Note: the PDK is modified. The flow below ran on IHP SG13G2 with a modified .lib file, in which the cells' delays, pin capacitances and power were randomly rescaled. The results are therefore not those of the original IHP SG13G2. The other PDK files (.lef, .gds, wire RC) are unchanged.

`src/rtl/shi_reg_ctrl.sv`:
```
// Sequencer for a WORDS-deep shift chain: clears it, fills it from an upstream stream,
// then drains it in FIFO order to a downstream stream with zero backfill.
module shi_reg_ctrl #(
  parameter int unsigned WORDS = 16,
  parameter int unsigned WIDTH = 16
) (
  input  logic                     clk_i,
  input  logic                     rst_i,
  input  logic                     flush_i,
  input  logic                     in_valid_i,
  output logic                     in_ready_o,
  input  logic [WIDTH-1:0]         in_data_i,
  output logic                     out_valid_o,
  input  logic                     out_ready_i,
  output logic [WIDTH-1:0]         out_data_o,
  output logic                     out_last_o,
  output logic                     sr_we_o,
  output logic [WIDTH-1:0]         sr_din_o,
  input  logic [WIDTH-1:0]         sr_dout_i,
  output logic [$clog2(WORDS):0]   count_o
);

  localparam int unsigned CntW = $clog2(WORDS);
  localparam logic [CntW-1:0] LastIdx = CntW'(WORDS - 1);

  typedef enum logic [1:0] {StClear, StFill, StDrain} state_e;

  state_e          state_q, state_d;
  logic [CntW-1:0] cnt_q, cnt_d;
  logic [CntW:0]   count_q, count_d;

  always_ff @(posedge clk_i or posedge rst_i) begin
    if (rst_i) begin
      state_q <= StClear;
      cnt_q   <= '0;
      count_q <= '0;
    end else begin
      state_q <= state_d;
      cnt_q   <= cnt_d;
      count_q <= count_d;
    end
  end

  always_comb begin
    state_d     = state_q;
    cnt_d       = cnt_q;
    count_d     = count_q;
    in_ready_o  = 1'b0;
    out_valid_o = 1'b0;
    out_last_o  = 1'b0;
    sr_we_o     = 1'b0;
    sr_din_o    = '0;

    if (flush_i) begin
      // Abort suppresses every handshake this cycle and restarts the clear sweep.
      state_d = StClear;
      cnt_d   = '0;
      count_d = '0;
    end else begin
      unique case (state_q)
        StClear: begin
          sr_we_o = 1'b1;
          cnt_d   = cnt_q + CntW'(1);
          if (cnt_q == LastIdx) begin
            state_d = StFill;
            cnt_d   = '0;
          end
        end
        StFill: begin
          in_ready_o = 1'b1;
          if (in_valid_i) begin
            sr_we_o  = 1'b1;
            sr_din_o = in_data_i;
            cnt_d    = cnt_q + CntW'(1);
            count_d  = count_q + (CntW + 1)'(1);
            if (cnt_q == LastIdx) begin
              state_d = StDrain;
              cnt_d   = '0;
            end
          end
        end
        StDrain: begin
          out_valid_o = 1'b1;
          out_last_o  = (cnt_q == LastIdx);
          if (out_ready_i) begin
            sr_we_o = 1'b1;
            cnt_d   = cnt_q + CntW'(1);
            count_d = count_q - (CntW + 1)'(1);
            if (cnt_q == LastIdx) begin
              state_d = StFill;
              cnt_d   = '0;
              count_d = '0;
            end
          end
        end
        default: begin
          state_d = StClear;
          cnt_d   = '0;
          count_d = '0;
        end
      endcase
    end
  end

  assign out_data_o = sr_dout_i;
  assign count_o    = count_q;

endmodule
```
`config.mk`:
```
export PLATFORM = ihp-sg13g2
export DESIGN_NAME = shi_reg_ctrl
export DESIGN_NICKNAME = d
export VERILOG_FILES = /design/src/rtl/shi_reg_ctrl.sv
export SDC_FILE = /design/constraint.sdc
export NUM_CORES = 1
export LEC_CHECK = 0
export BUFFER_PORTS_ARGS = -buffer_cell sg13g2_buf_4
export CAP_MARGIN = 10
export CORE_MARGIN = 25
export CORE_UTILIZATION = 48
export CTS_CLUSTER_DIAMETER = 50
export CTS_CLUSTER_SIZE = 5
export DETAILED_ROUTE_END_ITERATION = 10
export LIB_FILES = /design/modified/sg13g2_stdcell_typ_1p20V_25C.lib
export PLACE_DENSITY = 0.94
export SYNTH_ARGS = -nofsm -noshare
export SYNTH_HDL_FRONTEND = slang
export SYNTH_SLANG_ARGS = --single-unit
```
`constraint.sdc`:
```
create_clock -name clk_i -period 2.2 [get_ports clk_i]
set_input_delay 0.44 -clock clk_i [delete_from_list [all_inputs] [get_ports clk_i]]
set_output_delay 0.44 -clock clk_i [all_outputs]
set_load 0.03 [all_outputs]
```
`ihp-sg13g2_excerpts/config.mk`:
```
# Excerpt of ihp-sg13g2/config.mk
# A value set with ?= is a default, which the design's own settings replace.
export DONT_USE_CELLS += \
sg13g2_lgcp_1 \
sg13g2_sighold \
sg13g2_slgcp_1 \
sg13g2_dfrbp_2
export IO_PLACER_V ?= Metal2
export IO_PLACER_H ?= Metal3
export CORE_MARGIN ?= 17.5
export PLACE_DENSITY ?= 0.65
export MIN_ROUTING_LAYER    ?= Metal2
export MAX_ROUTING_LAYER    ?= Metal5
```
`ihp-sg13g2_excerpts/tech.lef`:
```
# Excerpt of ihp-sg13g2/lef/sg13g2_tech.lef
LAYER Metal2
  TYPE ROUTING ;
  DIRECTION VERTICAL ;
  PITCH 0.48 ;
  WIDTH 0.20 ;
END Metal2
LAYER Metal3
  TYPE ROUTING ;
  DIRECTION HORIZONTAL ;
  PITCH 0.42 ;
  WIDTH 0.20 ;
END Metal3
LAYER Metal4
  TYPE ROUTING ;
  DIRECTION VERTICAL ;
  PITCH 0.48 ;
  WIDTH 0.20 ;
END Metal4
LAYER Metal5
  TYPE ROUTING ;
  DIRECTION HORIZONTAL ;
  PITCH 0.42 ;
  WIDTH 0.20 ;
END Metal5
# Excerpt of ihp-sg13g2/lef/sg13g2_stdcell.lef
SITE CoreSite
  CLASS CORE ;
  SIZE 0.48 BY 3.78 ;
END CoreSite
```
`ihp-sg13g2_excerpts/setRC.tcl`:
```
# Excerpt of ihp-sg13g2/setRC.tcl
# kohm/um and pF/um, for estimates until the routed wires are extracted.
set_layer_rc -layer Metal2 -resistance 2.53519E-03 -capacitance 1.69121E-04
set_layer_rc -layer Metal3 -resistance 1.54329E-03 -capacitance 1.82832E-04
set_layer_rc -layer Metal4 -resistance 6.31424E-04 -capacitance 1.66454E-04
set_layer_rc -layer Metal5 -resistance 6.84051E-04 -capacitance 8.57431E-05
set_wire_rc -signal -resistance 2.07259E-03 -capacitance 1.73072E-04
set_wire_rc -clock -resistance 2.48603E-03 -capacitance 1.44812E-04
```
`ihp-sg13g2_excerpts/modified/cells.lib`:
```
/* modified .lib: these are not the original PDK's values */
/* An excerpt, not the whole library; the values are the modified ones that the flow read. It holds,
   for a selection of cell families, the type with the most instances after synthesis of the first
   run. It also covers part of the worst setup path after layout of the first run. Delay tables are
   given for some arcs of that path, cut to the rows and columns near its slews and loads. The other
   tables are samples, cut to their first index points. Everything else is left out. */
/* /design/modified/sg13g2_stdcell_typ_1p20V_25C.lib (modified) */
library (sg13g2_stdcell_typ_1p20V_25C) {
  delay_model : table_lookup;
  capacitive_load_unit (1,pf);
  leakage_power_unit : "1pW";
  time_unit : "1ns";
  voltage_unit : "1V";
  nom_voltage : 1.2;
  power_lut_template (POWER_7x7ds1) {
    variable_1 : input_transition_time;
    variable_2 : total_output_net_capacitance;
  }
  lu_table_template (TIMING_DELAY_7x7ds1) {
    variable_1 : input_net_transition;
    variable_2 : total_output_net_capacitance;
  }
  power_lut_template (passive_POWER_7x1ds1) {
    variable_1 : input_transition_time;
  }
  cell (sg13g2_a21oi_1) {
    area : 9.072;
    cell_leakage_power : 76.6996;
    pin (Y) {
      direction : "output";
      function : "!((A1*A2)+B1)";
      timing () {
        related_pin : "A1";
        timing_sense : negative_unate;
        timing_type : combinational;
        cell_rise (TIMING_DELAY_7x7ds1) {
          index_1 ("0.0186, 0.0966");
          index_2 ("0.001, 0.0234, 0.039");
          values ( \
            "0.0403428, 0.153685, 0.231113", \
            "0.0624771, 0.181599, 0.259392" \
          );
        }
      }
    }
    pin (A1) {
      direction : "input";
      capacitance : 0.0029235;
    }
    pin (A2) {
      direction : "input";
      capacitance : 0.00295801;
    }
    pin (B1) {
      direction : "input";
      capacitance : 0.00279194;
    }
  }
  cell (sg13g2_and2_1) {
    area : 9.072;
    cell_leakage_power : 59.1723;
    pin (X) {
      direction : "output";
      function : "(A*B)";
      timing () {
        related_pin : "B";
        timing_sense : positive_unate;
        timing_type : combinational;
        cell_rise (TIMING_DELAY_7x7ds1) {
          index_1 ("0.0966, 0.174");
          index_2 ("0.001, 0.0234");
          values ( \
            "0.0814256, 0.137131", \
            "0.098288, 0.154952" \
          );
        }
      }
      internal_power () {
        related_pin : "B";
        rise_power (POWER_7x7ds1) {
          index_1 ("0.0186, 0.0966, 0.174");
          index_2 ("0.001, 0.0234, 0.039");
          values ( \
            "0.0101712, 0.0106951, 0.0106982", \
            "0.00985034, 0.0103193, 0.0104447", \
            "0.00979188, 0.0101828, 0.010228" \
          );
        }
      }
    }
    pin (A) {
      direction : "input";
      capacitance : 0.00333075;
    }
    pin (B) {
      direction : "input";
      capacitance : 0.00332232;
    }
  }
  cell (sg13g2_buf_1) {
    area : 7.2576;
    cell_leakage_power : 95.9758;
    pin (X) {
      direction : "output";
      function : "A";
      internal_power () {
        related_pin : "A";
        rise_power (POWER_7x7ds1) {
          index_1 ("0.0186, 0.0966");
          index_2 ("0.001, 0.0234, 0.039");
          values ( \
            "0.0078859, 0.0084517, 0.00843717", \
            "0.00751141, 0.00797517, 0.00808116" \
          );
        }
      }
    }
    pin (A) {
      direction : "input";
      capacitance : 0.00332718;
    }
  }
  cell (sg13g2_buf_4) {
    area : 14.5152;
    pin (X) {
      direction : "output";
      function : "A";
      timing () {
        related_pin : "A";
        timing_sense : positive_unate;
        timing_type : combinational;
        cell_rise (TIMING_DELAY_7x7ds1) {
          index_1 ("0.0186, 0.0966, 0.174");
          index_2 ("0.001, 0.0936");
          values ( \
            "0.0765317, 0.15819", \
            "0.121567, 0.204502", \
            "0.153435, 0.239041" \
          );
        }
      }
    }
    pin (A) {
      direction : "input";
      capacitance : 0.00544216;
    }
  }
  cell (sg13g2_dfrbpq_1) {
    area : 48.9888;
    cell_leakage_power : 306.31;
    pin (Q) {
      direction : "output";
      function : "IQ";
      timing () {
        related_pin : "CLK";
        timing_sense : non_unate;
        timing_type : rising_edge;
        cell_rise (TIMING_DELAY_7x7ds1) {
          index_1 ("0.0186, 0.0966, 0.174");
          index_2 ("0.0234, 0.039, 0.0648");
          values ( \
            "0.221556, 0.264872, 0.336742", \
            "0.259702, 0.303134, 0.374646", \
            "0.28525, 0.328671, 0.400172" \
          );
        }
      }
    }
    pin (CLK) {
      direction : "input";
      capacitance : 0.00335131;
      internal_power () {
        rise_power (passive_POWER_7x1ds1) {
          index_1 ("0.0186, 0.0966");
          values ( \
            "0.0171225, 0.0165238" \
          );
        }
      }
    }
    pin (D) {
      direction : "input";
      capacitance : 0.00171774;
    }
    pin (RESET_B) {
      direction : "input";
      capacitance : 0.00615486;
    }
    ff (IQ,IQN) {
      clear : "RESET_B'";
      clocked_on : "CLK";
      next_state : "D";
    }
  }
  cell (sg13g2_inv_1) {
    area : 5.4432;
    cell_leakage_power : 28.3514;
    pin (Y) {
      direction : "output";
      function : "!(A)";
      timing () {
        related_pin : "A";
        timing_sense : negative_unate;
        timing_type : combinational;
        cell_rise (TIMING_DELAY_7x7ds1) {
          index_1 ("0.0186, 0.0966, 0.174");
          index_2 ("0.001, 0.0234, 0.039");
          values ( \
            "0.0178913, 0.0738603, 0.111479", \
            "0.0346551, 0.11082, 0.149938", \
            "0.0430296, 0.140096, 0.183776" \
          );
        }
      }
    }
    pin (A) {
      direction : "input";
      capacitance : 0.00341227;
    }
  }
  cell (sg13g2_mux2_2) {
    area : 19.9584;
    cell_leakage_power : 136.088;
    pin (X) {
      direction : "output";
      function : "(!S*A0)+(S*A1)";
      timing () {
        related_pin : "A0";
        timing_sense : positive_unate;
        timing_type : combinational;
        cell_rise (TIMING_DELAY_7x7ds1) {
          index_1 ("0.0186, 0.0966");
          index_2 ("0.001, 0.0468, 0.078");
          values ( \
            "0.0801101, 0.149308, 0.188657", \
            "0.113643, 0.183239, 0.222523" \
          );
        }
      }
    }
    pin (A0) {
      direction : "input";
      capacitance : 0.0039918;
    }
    pin (A1) {
      direction : "input";
      capacitance : 0.00414039;
    }
    pin (S) {
      direction : "input";
      capacitance : 0.00726074;
    }
  }
  cell (sg13g2_nand2_1) {
    area : 7.2576;
    cell_leakage_power : 69.8712;
    pin (Y) {
      direction : "output";
      function : "!(A*B)";
    }
    pin (A) {
      direction : "input";
      capacitance : 0.00427118;
    }
    pin (B) {
      direction : "input";
      capacitance : 0.00440762;
    }
  }
  cell (sg13g2_nand2b_1) {
    area : 9.072;
    pin (Y) {
      direction : "output";
      function : "!(!A_N*B)";
      timing () {
        related_pin : "B";
        timing_sense : negative_unate;
        timing_type : combinational;
        cell_fall (TIMING_DELAY_7x7ds1) {
          index_1 ("0.0966, 0.174, 0.3294");
          index_2 ("0.001, 0.0234");
          values ( \
            "0.0464885, 0.127654", \
            "0.0573237, 0.151112", \
            "0.0714457, 0.189825" \
          );
        }
      }
    }
    pin (A_N) {
      direction : "input";
      capacitance : 0.00331843;
    }
    pin (B) {
      direction : "input";
      capacitance : 0.00447755;
    }
  }
  cell (sg13g2_nor2_1) {
    area : 7.2576;
    cell_leakage_power : 36.4863;
    pin (Y) {
      direction : "output";
      function : "!(A+B)";
      timing () {
        related_pin : "B";
        timing_sense : negative_unate;
        timing_type : combinational;
        cell_rise (TIMING_DELAY_7x7ds1) {
          index_1 ("0.0186, 0.0966, 0.174");
          index_2 ("0.001, 0.0234, 0.039");
          values ( \
            "0.0386336, 0.182994, 0.281195", \
            "0.0635669, 0.221475, 0.319785", \
            "0.0770349, 0.257729, 0.357443" \
          );
        }
      }
    }
    pin (A) {
      direction : "input";
      capacitance : 0.00370963;
    }
    pin (B) {
      direction : "input";
      capacitance : 0.00356125;
    }
  }
  cell (sg13g2_o21ai_1) {
    area : 9.072;
    cell_leakage_power : 115.242;
    pin (Y) {
      direction : "output";
      function : "!((A1+A2)*B1)";
      timing () {
        related_pin : "A1";
        timing_sense : negative_unate;
        timing_type : combinational;
        cell_rise (TIMING_DELAY_7x7ds1) {
          index_1 ("0.0186, 0.0966");
          index_2 ("0.001, 0.0234, 0.039");
          values ( \
            "0.0748625, 0.250462, 0.370702", \
            "0.10679, 0.286756, 0.407313" \
          );
        }
      }
    }
    pin (A1) {
      direction : "input";
      capacitance : 0.00485503;
    }
    pin (A2) {
      direction : "input";
      capacitance : 0.00481046;
    }
    pin (B1) {
      direction : "input";
      capacitance : 0.00462187;
    }
  }
  cell (sg13g2_or2_1) {
    area : 9.072;
    cell_leakage_power : 56.2985;
    pin (X) {
      direction : "output";
      function : "(A+B)";
      timing () {
        related_pin : "A";
        timing_sense : positive_unate;
        timing_type : combinational;
        cell_rise (TIMING_DELAY_7x7ds1) {
          index_1 ("0.0186, 0.0966");
          index_2 ("0.001, 0.0234, 0.039");
          values ( \
            "0.0603124, 0.130905, 0.177378", \
            "0.100078, 0.17123, 0.21776" \
          );
        }
      }
    }
    pin (A) {
      direction : "input";
      capacitance : 0.00308594;
    }
    pin (B) {
      direction : "input";
      capacitance : 0.0028714;
    }
  }
  cell (sg13g2_xnor2_1) {
    area : 14.5152;
    cell_leakage_power : 83.7498;
    pin (Y) {
      direction : "output";
      function : "!(A^B)";
      timing () {
        related_pin : "A";
        timing_sense : non_unate;
        timing_type : combinational;
        cell_rise (TIMING_DELAY_7x7ds1) {
          index_1 ("0.0186, 0.0966, 0.174");
          index_2 ("0.001, 0.0234");
          values ( \
            "0.0565719, 0.193872", \
            "0.0852153, 0.227326", \
            "0.103009, 0.256222" \
          );
        }
      }
    }
    pin (A) {
      direction : "input";
      capacitance : 0.00674615;
    }
    pin (B) {
      direction : "input";
      capacitance : 0.00610597;
    }
  }
}
```
The following results are with the modified .lib, not the original.
# [Use of the excerpt's cells after synthesis of the first run]
[synth_cells_by_type] cell="and2_1" count=17 area_um2=154.2
[synth_cells_by_type] cell="buf_1" count=16 area_um2=116.1
[synth_cells_by_type] cell="dfrbpq_1" count=11 area_um2=538.9
[synth_cells_by_type] cell="nor2_1" count=11 area_um2=79.8
[synth_cells_by_type] cell="nand2_1" count=9 area_um2=65.3
[synth_cells_by_type] cell="a21oi_1" count=8 area_um2=72.6
[synth_cells_by_type] cell="o21ai_1" count=7 area_um2=63.5
[synth_cells_by_type] cell="nand2b_1" count=6 area_um2=54.4
[synth_cells_by_type] cell="inv_1" count=6 area_um2=32.7
[synth_cells_by_type] cell="mux2_2" count=2 area_um2=39.9
[synth_cells_by_type] cell="or2_1" count=2 area_um2=18.1
[synth_cells_by_type] cell="xnor2_1" count=1 area_um2=14.5
[synth_cells_by_type] cell="other types (17)" count=50 area_um2=625.9
[synth_cells_by_type] cell="total" count=146 area_um2=1876.0

# [Cell delays on the worst setup path of the routed design of the first run]
# With extracted wires. A load is pins plus wire; the timer also models wire resistance, so a delay can differ from the table's value at that load.
[layout_launch] kind="reg2out" launch_clk_at_ns=0.1992
[layout_path_arcs] cell="dfrbpq_1" pins="CLK->Q" edges="rise->rise" wire_delay_in_ns=0.0000 input_transition_ns=0.0783 load_cap_pF=0.0334 cell_delay_ns=0.2782 t_out_ns=0.4774
[layout_path_arcs] cell="nand2b_1" pins="B->Y" edges="rise->fall" wire_delay_in_ns=0.0004 input_transition_ns=0.1407 load_cap_pF=0.0226 cell_delay_ns=0.1374 t_out_ns=0.6152
[layout_path_arcs] cell="nor2_1" pins="B->Y" edges="fall->rise" wire_delay_in_ns=0.0002 input_transition_ns=0.1156 load_cap_pF=0.0107 cell_delay_ns=0.1377 t_out_ns=0.7532
[layout_path_arcs] cell="and2_1" pins="B->X" edges="rise->rise" wire_delay_in_ns=0.0000 input_transition_ns=0.1294 load_cap_pF=0.0144 cell_delay_ns=0.1220 t_out_ns=0.8752
[layout_path_arcs] cell="buf_1" pins="A->X" edges="rise->rise" wire_delay_in_ns=0.0002 input_transition_ns=0.0563 load_cap_pF=0.0346 cell_delay_ns=0.1758 t_out_ns=1.0512
[layout_path_arcs] cell="and2_1" pins="B->X" edges="rise->rise" wire_delay_in_ns=0.0004 input_transition_ns=0.1582 load_cap_pF=0.0097 cell_delay_ns=0.1168 t_out_ns=1.1683
[layout_path_arcs] cell="buf_4" pins="A->X" edges="rise->rise" wire_delay_in_ns=0.0002 input_transition_ns=0.0426 load_cap_pF=0.0333 cell_delay_ns=0.1188 t_out_ns=1.2872
[layout_capture] t_arrival_ns=1.2878 t_required_ns=1.7600 slack_ns=0.4722

The following results are with the modified .lib, not the original.
==> results of run 1 <==
worst reg2reg max path, delay by kind of cell (launching register included):
kind	cells	stage delay (ns)
mux	2	0.29
simple gates	2	0.31
flops	1	0.28
buf+inv	1	0.20
stage by stage:
stage               total power (uW)  hold WS, ns
floorplan                        485        0.337
global placement                 499        0.352
detailed placement               501        0.351
CTS                              581        0.376
global route                     593        0.393
finish                           581        0.377
power groups by stage:
stage                     registers [uW]  clock network (uW)  logic [uW]
after global placement               440                   0        58.8
final                                431                88.5        60.8
after detailed placement             440                   0        60.5
after floorplan                      439                   0        45.8
after global routing                 431                97.2        65.0
after CTS                            431                89.8        60.7
cells in the final DEF (no fill, tap or decap), drive strengths merged, types with 5 or more instances in the layout:
master / netlist / layout
a21o: 5 / 5
a21oi: 8 / 8
and2: 17 / 17
buf: 24 / 59
dfrbpq: 11 / 11
inv: 6 / 7
nand2: 9 / 9
nand2b: 6 / 6
nor2: 11 / 11
nor4: 6 / 6
o21ai: 7 / 7
state kept, by name (all words and copies together), names as in the netlist:
name     cells
cnt_q        4
state_q      2
count_o      5
worst min path at each step:
stage,from,to
floorplan,cnt_q[3],cnt_q[3]
global placement,cnt_q[3],cnt_q[3]
detailed placement,cnt_q[3],cnt_q[3]
CTS,cnt_q[3],cnt_q[3]
global route,cnt_q[3],cnt_q[3]
finish,cnt_q[3],cnt_q[3]
cells by family after synthesis:
| kind of cell | Yosys count | share of synthesized area, % |
|---|---|---|
| compound gates | 27 | 15.5 |
| xor+xnor | 1 | 0.774 |
| buf+inv | 30 | 14.1 |
| flops | 11 | 28.7 |
| mux | 4 | 4.06 |
| simple gates | 73 | 36.8 |
layout make-up:
type / count / area [um2] / share of cell area (%)
clock inverters: 1 / 5.44 / 0.226
flip-flops and latches: 11 / 539 / 22.4
repair buffers: 56 / 733 / 30.4
inverters: 6 / 32.7 / 1.36
multi-input cells: 105 / 1070 / 44.5
clock buffers: 3 / 27.2 / 1.13
metal layers:
layer   part of all wire, %  routed length [um]
Metal4                  6.7                 327
Metal3                   42                2040
Metal2                   51                2510
Metal5                 0.10                   5
==> run metrics, run 1 <==
status=completed; Crit Path Max Fanout=8; max-fanout violation count=0; CP delay by family, top=simple AND/OR/NAND/NOR gates; Worst slew margin=88.6%; share of layout cells above drive strength 1=29.1%; Net Sw Frac=14.0%; clk_skew=0.00387 ns; Critical Path End=sr_din_o[0]; Synth Flop Type=dfrbpq_1; R2R setup slack=1.02 ns; Port Buffers=45; Worst-Skew Late Latency=0.20 ns; post-cts resize count=0; Levels on crit path=6; die area=12700 um2; Yosys top cell area share=28.7%; post-route design area=2410 um2; vias in the first global route=1080; Final Util=64.3%; Cells after Synth=146; Pint=499 uW; Max Root-Sink Buffers=2; Core ar.=3740 um2; worst setup margin=0.472 ns; global-route wire length before repair=7.37 mm; Layout Cells excl Fill=182; cell taking the most area after synthesis=dfrbpq_1; NetSw=81.2 uW; gr busiest metal=Metal2; Final setup viols=0; crit path DAT=1.29 ns; DR iter-0 viols=176; Clock Power Share=15.3%; clk root buf=buf_2; Area growth syn-to-layout=28.4%; Vert. Die Dim=113 um; grt Metal2 use=14.6%; post-CTS setup buffers=0; CTS sink cnt=11; minimum clock period=1.73 ns; global-route Metal4 utilization=0.0759%; Reg power frac=74.3%; Initial Util=50.1%; max incr delay on CP=0.28 ns; CP max-delay cell=dfrbpq_1; # Taps=0; # rows=16; critical path cell sequence=nand2b_1, nor2_1, and2_1, buf_1, and2_1, buf_4; routed via count=1194; ranking of synthesized cells by area=dfrbpq_1 29%, and2_1 8.2%, buf_1 6.2%; FF+latch count, synth=11; mapped cell area=1880 um2; WP buf/inv=2; Distinct cells, synth=29; CTS Buf Count=3; Comb pwr share=10.5%; initial antenna violation count=0; drt total wl=4.88 mm; post-place setup slack=0.597 ns; DR DRC count=0; post-synthesis average cell area=12.8 um2; crit end category=output pin; DR WL/cell=26.8 um; Crit path top cell by count=and2_1; Slew Limit Fails=0; critical path type=flop to output pin; Peak Freq=0.579 GHz; Synth Net Count=183; H-Tree Depth=1; grt Metal3 use=7.48%; HP Class=flop to flop; Hold Path Depth=1; ANT nets after route=0; FF-to-FF Start=state_q[0]; largest net degree at the start of global routing=9; Final Hold Vio Count=0; CTS tree=done; Peak VDD IR=3.92 mV; Seq/Total Area, Yosys=28.7%; Critical Path Start Type=flop; I/O pins=78; clock-pin transition on the worst setup and hold timing paths=0.08 ns; leak pwr=0.0820 uW; worst-margin pin slew=0.286 ns; hold buffer count at cts=0; most common cell in the netlist=and2_1; vias per inst=6.56; GRT overflow=0; gp weighted congestion=0.613; fillers=188; Synth top cells by count=17 x and2_1, 16 x buf_1, 11 x dfrbpq_1, 11 x nor2_1, 9 x nand2_1; setup TNS=0 ns; Die W=113 um; Pwr per Cell Area=241 nW/um2; number of detailed-route iterations in the first pass=4; Global Route Usage Sum=5.32%; Ys Warns=1; layout net count=220; MaxCap Viol Count=0; hpwl dp=4.16 mm; Placement Cell Area=2380 um2; Antenna diodes=0; Placed Cells incl. Taps=178; CP startpoint=state_q[0]; Worst Path Required=1.76 ns; RR Endpoint=cnt_q[3]; unrepaired setup endpoints after global routing=false; cells on worst reg2reg path=5; fin crit share=78.5%
Note: power is estimated with default switching activity, not from simulation.
==> inputs of run 2 (changes only) <==
--- a/config.mk
+++ b/config.mk
@@ -8,12 +8,12 @@
 export BUFFER_PORTS_ARGS = -buffer_cell sg13g2_buf_4
 export CAP_MARGIN = 10
 export CORE_MARGIN = 25
-export CORE_UTILIZATION = 48
+export CORE_UTILIZATION = 45
 export CTS_CLUSTER_DIAMETER = 50
 export CTS_CLUSTER_SIZE = 5
 export DETAILED_ROUTE_END_ITERATION = 10
 export LIB_FILES = /design/modified/sg13g2_stdcell_typ_1p20V_25C.lib
-export PLACE_DENSITY = 0.94
+export PLACE_DENSITY = 0.89
 export SYNTH_ARGS = -nofsm -noshare
 export SYNTH_HDL_FRONTEND = slang
 export SYNTH_SLANG_ARGS = --single-unit
==> constraint.sdc (replaced) <==
create_clock -name clk_i -period 1.7 [get_ports clk_i]
set_input_delay 0.34 -clock clk_i [delete_from_list [all_inputs] [get_ports clk_i]]
set_output_delay 0.34 -clock clk_i [all_outputs]
set_load 0.03 [all_outputs]
The following results are with the modified .lib, not the original.
==> run 2 against run 1 <==
First-iteration DRC count down 52%. Global-route usage up 0.11 points. Non-clock buffer count up 1. Final cell count up 0.55%. Cell area up 0.45%. Utilization down 1.7 points. Via count down 2.2%. Setup slack worse by 0.30 ns. Critical path type unchanged. Critical endpoint is now sr_din_o[11]. Largest cell class unchanged.
==> run metrics, run 2 (synthesis results as in run 1) <==
Metal3 wire len=2.34 mm (was 2.04 mm); vias per inst=6.38 (was 6.56); Core ar.=3860 um2 (was 3740 um2); clock-pin transition on the worst setup and hold timing paths=0.08 ns (about the same); minimum clock period=1.53 ns; Placement Cell Area=2380 um2 (about the same); Largest register FFs=5 (unchanged); most frequent cells in the layout=45 x buf_4, 17 x and2_1, 11 x nor2_1, 11 x buf_1, 10 x dfrbpq_1 (was 45 x buf_4, 17 x and2_1, 11 x nor2_1, 11 x dfrbpq_1, 11 x buf_1); DR WL/cell=29.6 um (was 26.8 um); post-CTS setup buffers=0 (unchanged); Layout Cells excl Fill=183 (was 182); GRT overflow=0 (unchanged); Port Buffers=45 (unchanged); MaxCap Viol Count=0 (unchanged); Worst-Skew Late Latency=0.19 ns (was 0.20 ns); Initial Util=48.6% (was 50.1%); vias in the first global route=1053 (was 1080); max-fanout violation count=0 (unchanged); share of layout cells above drive strength 1=30.1% (was 29.1%); Slew Limit Fails=0 (unchanged); post-cts resize count=0 (unchanged); routed via count=1168 (was 1194); worst setup margin=0.173 ns (was 0.472 ns); unrepaired setup endpoints after global routing=false (unchanged); crit end category=output pin (unchanged); CTS Buf Count=3 (unchanged); HP Class=primary input to flop (was flop to flop); hpwl dp=4.70 mm (was 4.16 mm); H-Tree Depth=1 (unchanged); I/O pins=78 (unchanged); Die W=115 um (was 113 um); fillers=207 (was 188); status=completed (unchanged); # rows=16 (unchanged); commonest non-fill, non-tap cell in the layout=buf_4 (unchanged); Global Route Usage Sum=5.43% (was 5.32%); global-route wire length before repair=7.69 mm (was 7.37 mm); Area growth syn-to-layout=29.0% (was 28.4%); Final Util=62.7% (was 64.3%); layout net count=221 (was 220); Max Root-Sink Buffers=2 (unchanged); post-place setup slack=0.271 ns (was 0.597 ns); leak pwr=0.0862 uW (was 0.0820 uW); clk_skew=0.00541 ns (was 0.00387 ns); Worst Min Path Start=flush_i (was cnt_q[3]); Final Hold Vio Count=0 (unchanged); Antenna diodes=0 (unchanged); ANT nets after route=0 (unchanged); worst-margin pin slew=0.284 ns (was 0.286 ns); gp weighted congestion=0.580 (was 0.613); clk root buf=buf_2 (unchanged); Critical Path Start Type=flop (unchanged); number of detailed-route iterations in the first pass=4 (unchanged); DR iter-0 viols=85 (was 176); Final setup viols=0 (unchanged); CTS sink cnt=11 (unchanged); Worst slew margin=88.7% (was 88.6%); die area=13100 um2 (was 12700 um2); fin crit share=89.8%; Crit Path Max Fanout=8 (unchanged); FF-to-FF Start=state_q[1] (was state_q[0]); critical path type=flop to output pin (unchanged); Vert. Die Dim=115 um (was 113 um); # Taps=0 (unchanged); Peak VDD IR=4.61 mV (was 3.92 mV); drt total wl=5.42 mm (was 4.88 mm); CP startpoint=state_q[0] (unchanged); CTS tree=done (unchanged); post-route design area=2420 um2 (was 2410 um2); Pwr per Cell Area=311 nW/um2 (was 241 nW/um2); Placed Cells incl. Taps=179 (was 178); hold buffer count at cts=0 (unchanged); Peak Freq=0.655 GHz; sum of routed wire segments on Metal2=2.84 mm (was 2.51 mm); DR DRC count=0 (unchanged); WL Metal4=237 um (was 327 um); setup TNS=0 ns (unchanged); initial antenna violation count=0 (unchanged); Worst Path Required=1.36 ns (was 1.76 ns); crit path DAT=1.19 ns (was 1.29 ns); largest net degree at the start of global routing=9 (unchanged)
## run 2: cell count changes in the layout (fill, tap and decap cells not counted), sizes merged
cell,previous run,this run
buf,59,60
## run 2: critical path, stage by stage (launching register included)
cell	delay [ns]
dfrbpq_2	0.25
nand2b_1	0.12
nor2_1	0.13
and2_1	0.13
buf_1	0.15
and2_1	0.10
buf_4	0.12
## run 2: per-stage QoR
step	power, uW	hold WS [ns]
global route	768	0.292
floorplan	628	0.337
finish	752	0.298
CTS	754	0.294
global placement	646	0.362
detailed placement	649	0.358
## run 2: per-layer routing
layer | up-vias | GRT usage (%) | share of wire, %
Metal1 | 573 | - | -
Metal2 | 540 | 15.0 | 52
Metal3 | 55 | 7.62 | 43
Metal4 | 0 | 0 | 4.4
Metal5 | - | 0 | 0
## run 2: layout make-up
class                           count  area, um2  area share (%)
Clock buffer                        3       27.2            1.12
Clock inverter                      1       5.44           0.225
Inverter                            6       32.7            1.35
Multi-Input combinational cell    105       1070            44.3
Sequential cell                    11        541            22.3
Timing Repair Buffer               57        742            30.7
## run 2: path summary, 6_finish.rpt
path	to	slack, ns	cells past startpoint
min in group asynchronous	count_o[3]	0.41	2
worst min register to register	cnt_q[3]	0.39	1
worst min-delay path	count_o[3]	0.30	2
max in group asynchronous	state_q[1]	0.92	3
worst max-delay path	sr_din_o[11]	0.17	6
worst max register to register	cnt_q[3]	0.56	5
## run 2: power breakdown
| part | switching, uW | internal (uW) | total, uW |
|---|---|---|---|
| Combinational | 33.1 | 46.8 | 79.9 |
| Clock | 62.9 | 50.9 | 114 |
| Sequential | 9.66 | 548 | 558 |
| Total | 106 | 646 | 752 |
==> inputs of run 3 (changes only) <==
--- a/config.mk
+++ b/config.mk
@@ -8,12 +8,12 @@
 export BUFFER_PORTS_ARGS = -buffer_cell sg13g2_buf_4
 export CAP_MARGIN = 10
 export CORE_MARGIN = 25
-export CORE_UTILIZATION = 45
+export CORE_UTILIZATION = 48
 export CTS_CLUSTER_DIAMETER = 50
 export CTS_CLUSTER_SIZE = 5
 export DETAILED_ROUTE_END_ITERATION = 10
 export LIB_FILES = /design/modified/sg13g2_stdcell_typ_1p20V_25C.lib
-export PLACE_DENSITY = 0.89
+export PLACE_DENSITY = 0.94
 export SYNTH_ARGS = -nofsm -noshare
 export SYNTH_HDL_FRONTEND = slang
 export SYNTH_SLANG_ARGS = --single-unit
==> constraint.sdc (replaced) <==
create_clock -name clk_i -period 2 [get_ports clk_i]
set_input_delay 0.4 -clock clk_i [delete_from_list [all_inputs] [get_ports clk_i]]
set_output_delay 0.4 -clock clk_i [all_outputs]
set_load 0.03 [all_outputs]
The following results are with the modified .lib, not the original.
==> run 3 against run 2 <==
Clock power fell by 16%. Sequential share of layout area barely moved. Worst hold slack improved by 0.087 ns. Combinational power fell by 15%. Utilization rose by 1.7 points. First-iteration DRC count rose by 34%. Register-to-register slack improved by 0.27 ns. Clock-buffer cell count did not move. Setup slack improved by 0.16 ns. Die area fell by 3.5%. Critical endpoint is now sr_din_o[0]. Highest routed layer unchanged.
==> run metrics, run 3 (synthesis results as in run 1) <==
status=completed (unchanged); worst-margin pin slew=0.312 ns (was 0.284 ns); critical path type=flop to output pin (unchanged); clk root buf=buf_2 (unchanged); leak pwr=0.0814 uW (was 0.0862 uW); fillers=198 (was 207); Hold WS=0.385 ns (was 0.298 ns); Sequential Area=539 um2 (was 541 um2); R2R setup slack=0.83 ns (was 0.56 ns); Hold Path Depth=1 (was 2); Die W=113 um (was 115 um); Final setup viols=0 (unchanged); hold buffer count at cts=0 (unchanged); I/O pins=78 (unchanged); Peak Freq=0.598 GHz; CTS Buf Count=3 (unchanged); Worst slew margin=87.6% (was 88.7%); crit end category=output pin (unchanged); most frequent cells in the layout=45 x buf_4, 17 x and2_1, 11 x nor2_1, 11 x dfrbpq_1, 11 x buf_1 (was 45 x buf_4, 17 x and2_1, 11 x nor2_1, 11 x buf_1, 10 x dfrbpq_1); Area growth syn-to-layout=28.4% (was 29.0%); Placement Cell Area=2380 um2 (about the same); WP buf/inv=2 (unchanged); CTS sink cnt=11 (unchanged); vias per inst=6.45 (was 6.38); vias in the first global route=1095 (was 1053); setup TNS=0 ns (unchanged); commonest non-fill, non-tap cell in the layout=buf_4 (unchanged); post-CTS setup buffers=0 (unchanged); Slew Limit Fails=0 (unchanged); global-route wire length before repair=7.50 mm (was 7.69 mm); Vert. Die Dim=113 um (was 115 um); Worst Path Required=1.60 ns (was 1.36 ns); initial antenna violation count=0 (unchanged); routed via count=1174 (was 1168); DR WL/cell=26.9 um (was 29.6 um); post-cts resize count=0 (unchanged); GRT overflow=0 (unchanged); Worst Min Path Start=cnt_q[3] (was flush_i); DR DRC count=0 (unchanged); number of detailed-route iterations in the first pass=4 (unchanged); HP Class=flop to flop (was primary input to flop); unrepaired setup endpoints after global routing=false (unchanged); critical path cell sequence=nand2b_1, nor2_1, and2_1, buf_1, and2_1, buf_4 (unchanged); Metal3 wire len=2.07 mm (was 2.34 mm); Final Hold Vio Count=0 (unchanged); gp weighted congestion=0.614 (was 0.580); Peak VDD IR=2.44 mV (was 4.61 mV); Crit path top cell by count=and2_1 (unchanged); post-route design area=2410 um2 (was 2420 um2); Pwr per Cell Area=265 nW/um2 (was 311 nW/um2); fin crit share=83.6%; Global Route Usage Sum=5.38% (was 5.43%); hpwl dp=4.26 mm (was 4.70 mm); CTS tree=done (unchanged); clock-pin transition on the worst setup and hold timing paths=0.08 ns (about the same); Initial Util=50.1% (was 48.6%); cells on worst reg2reg path=5 (unchanged); Core ar.=3740 um2 (was 3860 um2); # rows=16 (unchanged); crit path DAT=1.27 ns (was 1.19 ns); Levels on crit path=6 (unchanged); max incr delay on CP=0.28 ns (was 0.25 ns); layout net count=220 (was 221); die area=12700 um2 (was 13100 um2); CP delay by family, top=simple AND/OR/NAND/NOR gates (unchanged); WL Metal4=223 um (was 237 um); Crit Path Max Fanout=8 (unchanged); sum of routed wire segments on Metal2=2.61 mm (was 2.84 mm); Antenna diodes=0 (unchanged); Critical Path Start Type=flop (unchanged); minimum clock period=1.67 ns; ANT nets after route=0 (unchanged); CP max-delay cell=dfrbpq_1 (was dfrbpq_2); clk_skew=0.00397 ns (was 0.00541 ns); Placed Cells incl. Taps=178 (was 179); Largest register FFs=5 (unchanged); Layout Cells excl Fill=182 (was 183); MaxCap Viol Count=0 (unchanged); drt total wl=4.90 mm (was 5.42 mm); # Taps=0 (unchanged); max-fanout violation count=0 (unchanged); FF-to-FF Start=state_q[0] (was state_q[1]); area taken by multi-input logic gates=1070 um2 (unchanged); RR Endpoint=cnt_q[2] (was cnt_q[3]); Hold Crit Endpoint=cnt_q[3] (was count_o[3]); DR iter-0 viols=114 (was 85); Worst-Skew Late Latency=0.19 ns (about the same); Port Buffers=45 (unchanged); H-Tree Depth=1 (unchanged); share of layout cells above drive strength 1=29.1% (was 30.1%); Max Root-Sink Buffers=2 (unchanged); largest net degree at the start of global routing=9 (unchanged)
run 3: per-layer routing:
layer	up-vias	part of all wire (%)	global-route usage, %
Metal5	-	0	0
Metal4	0	4.5	0.0759
Metal3	56	42	7.62
Metal2	546	53	14.7
Metal1	572	-	-
run 3: worst max-delay path by stage:
| stage | slack [ns] | end | start |
|---|---|---|---|
| 2_1_floorplan | 0.50 | sr_din_o[0] | flush_i |
| 3_3_place_gp | 0.49 | out_last_o | flush_i |
| 3_5_place_dp | 0.46 | out_last_o | flush_i |
| 4_1_cts | 0.31 | sr_din_o[7] | state_q[0] |
| 5_1_grt | 0.20 | sr_din_o[7] | state_q[0] |
| 6_report | 0.33 | sr_din_o[0] | state_q[0] |
run 3: cell type report:
| class | instances | share of cell area (%) |
|---|---|---|
| repair buffers | 56 | 30.4 |
| flip-flops and latches | 11 | 22.4 |
| clock buffers | 3 | 1.13 |
| clock inverters | 1 | 0.226 |
| inverters | 6 | 1.36 |
| multi-input cells | 105 | 44.5 |
run 3: report_power, final:
part / switching (uW) / internal [uW]
Sequential: 8.26 / 466
Combinational: 28.0 / 39.8
Clock: 52.0 / 43.2
Total: 88.2 / 549
run 3: stage by stage:
stage               utilization (%)  power, uW  setup WS (ns)
finish                         64.3        638          0.328
global route                   64.3        653          0.204
CTS                            64.3        639          0.313
detailed placement             63.5        552          0.459
global placement               63.5        549          0.490
floorplan                         -        534          0.499
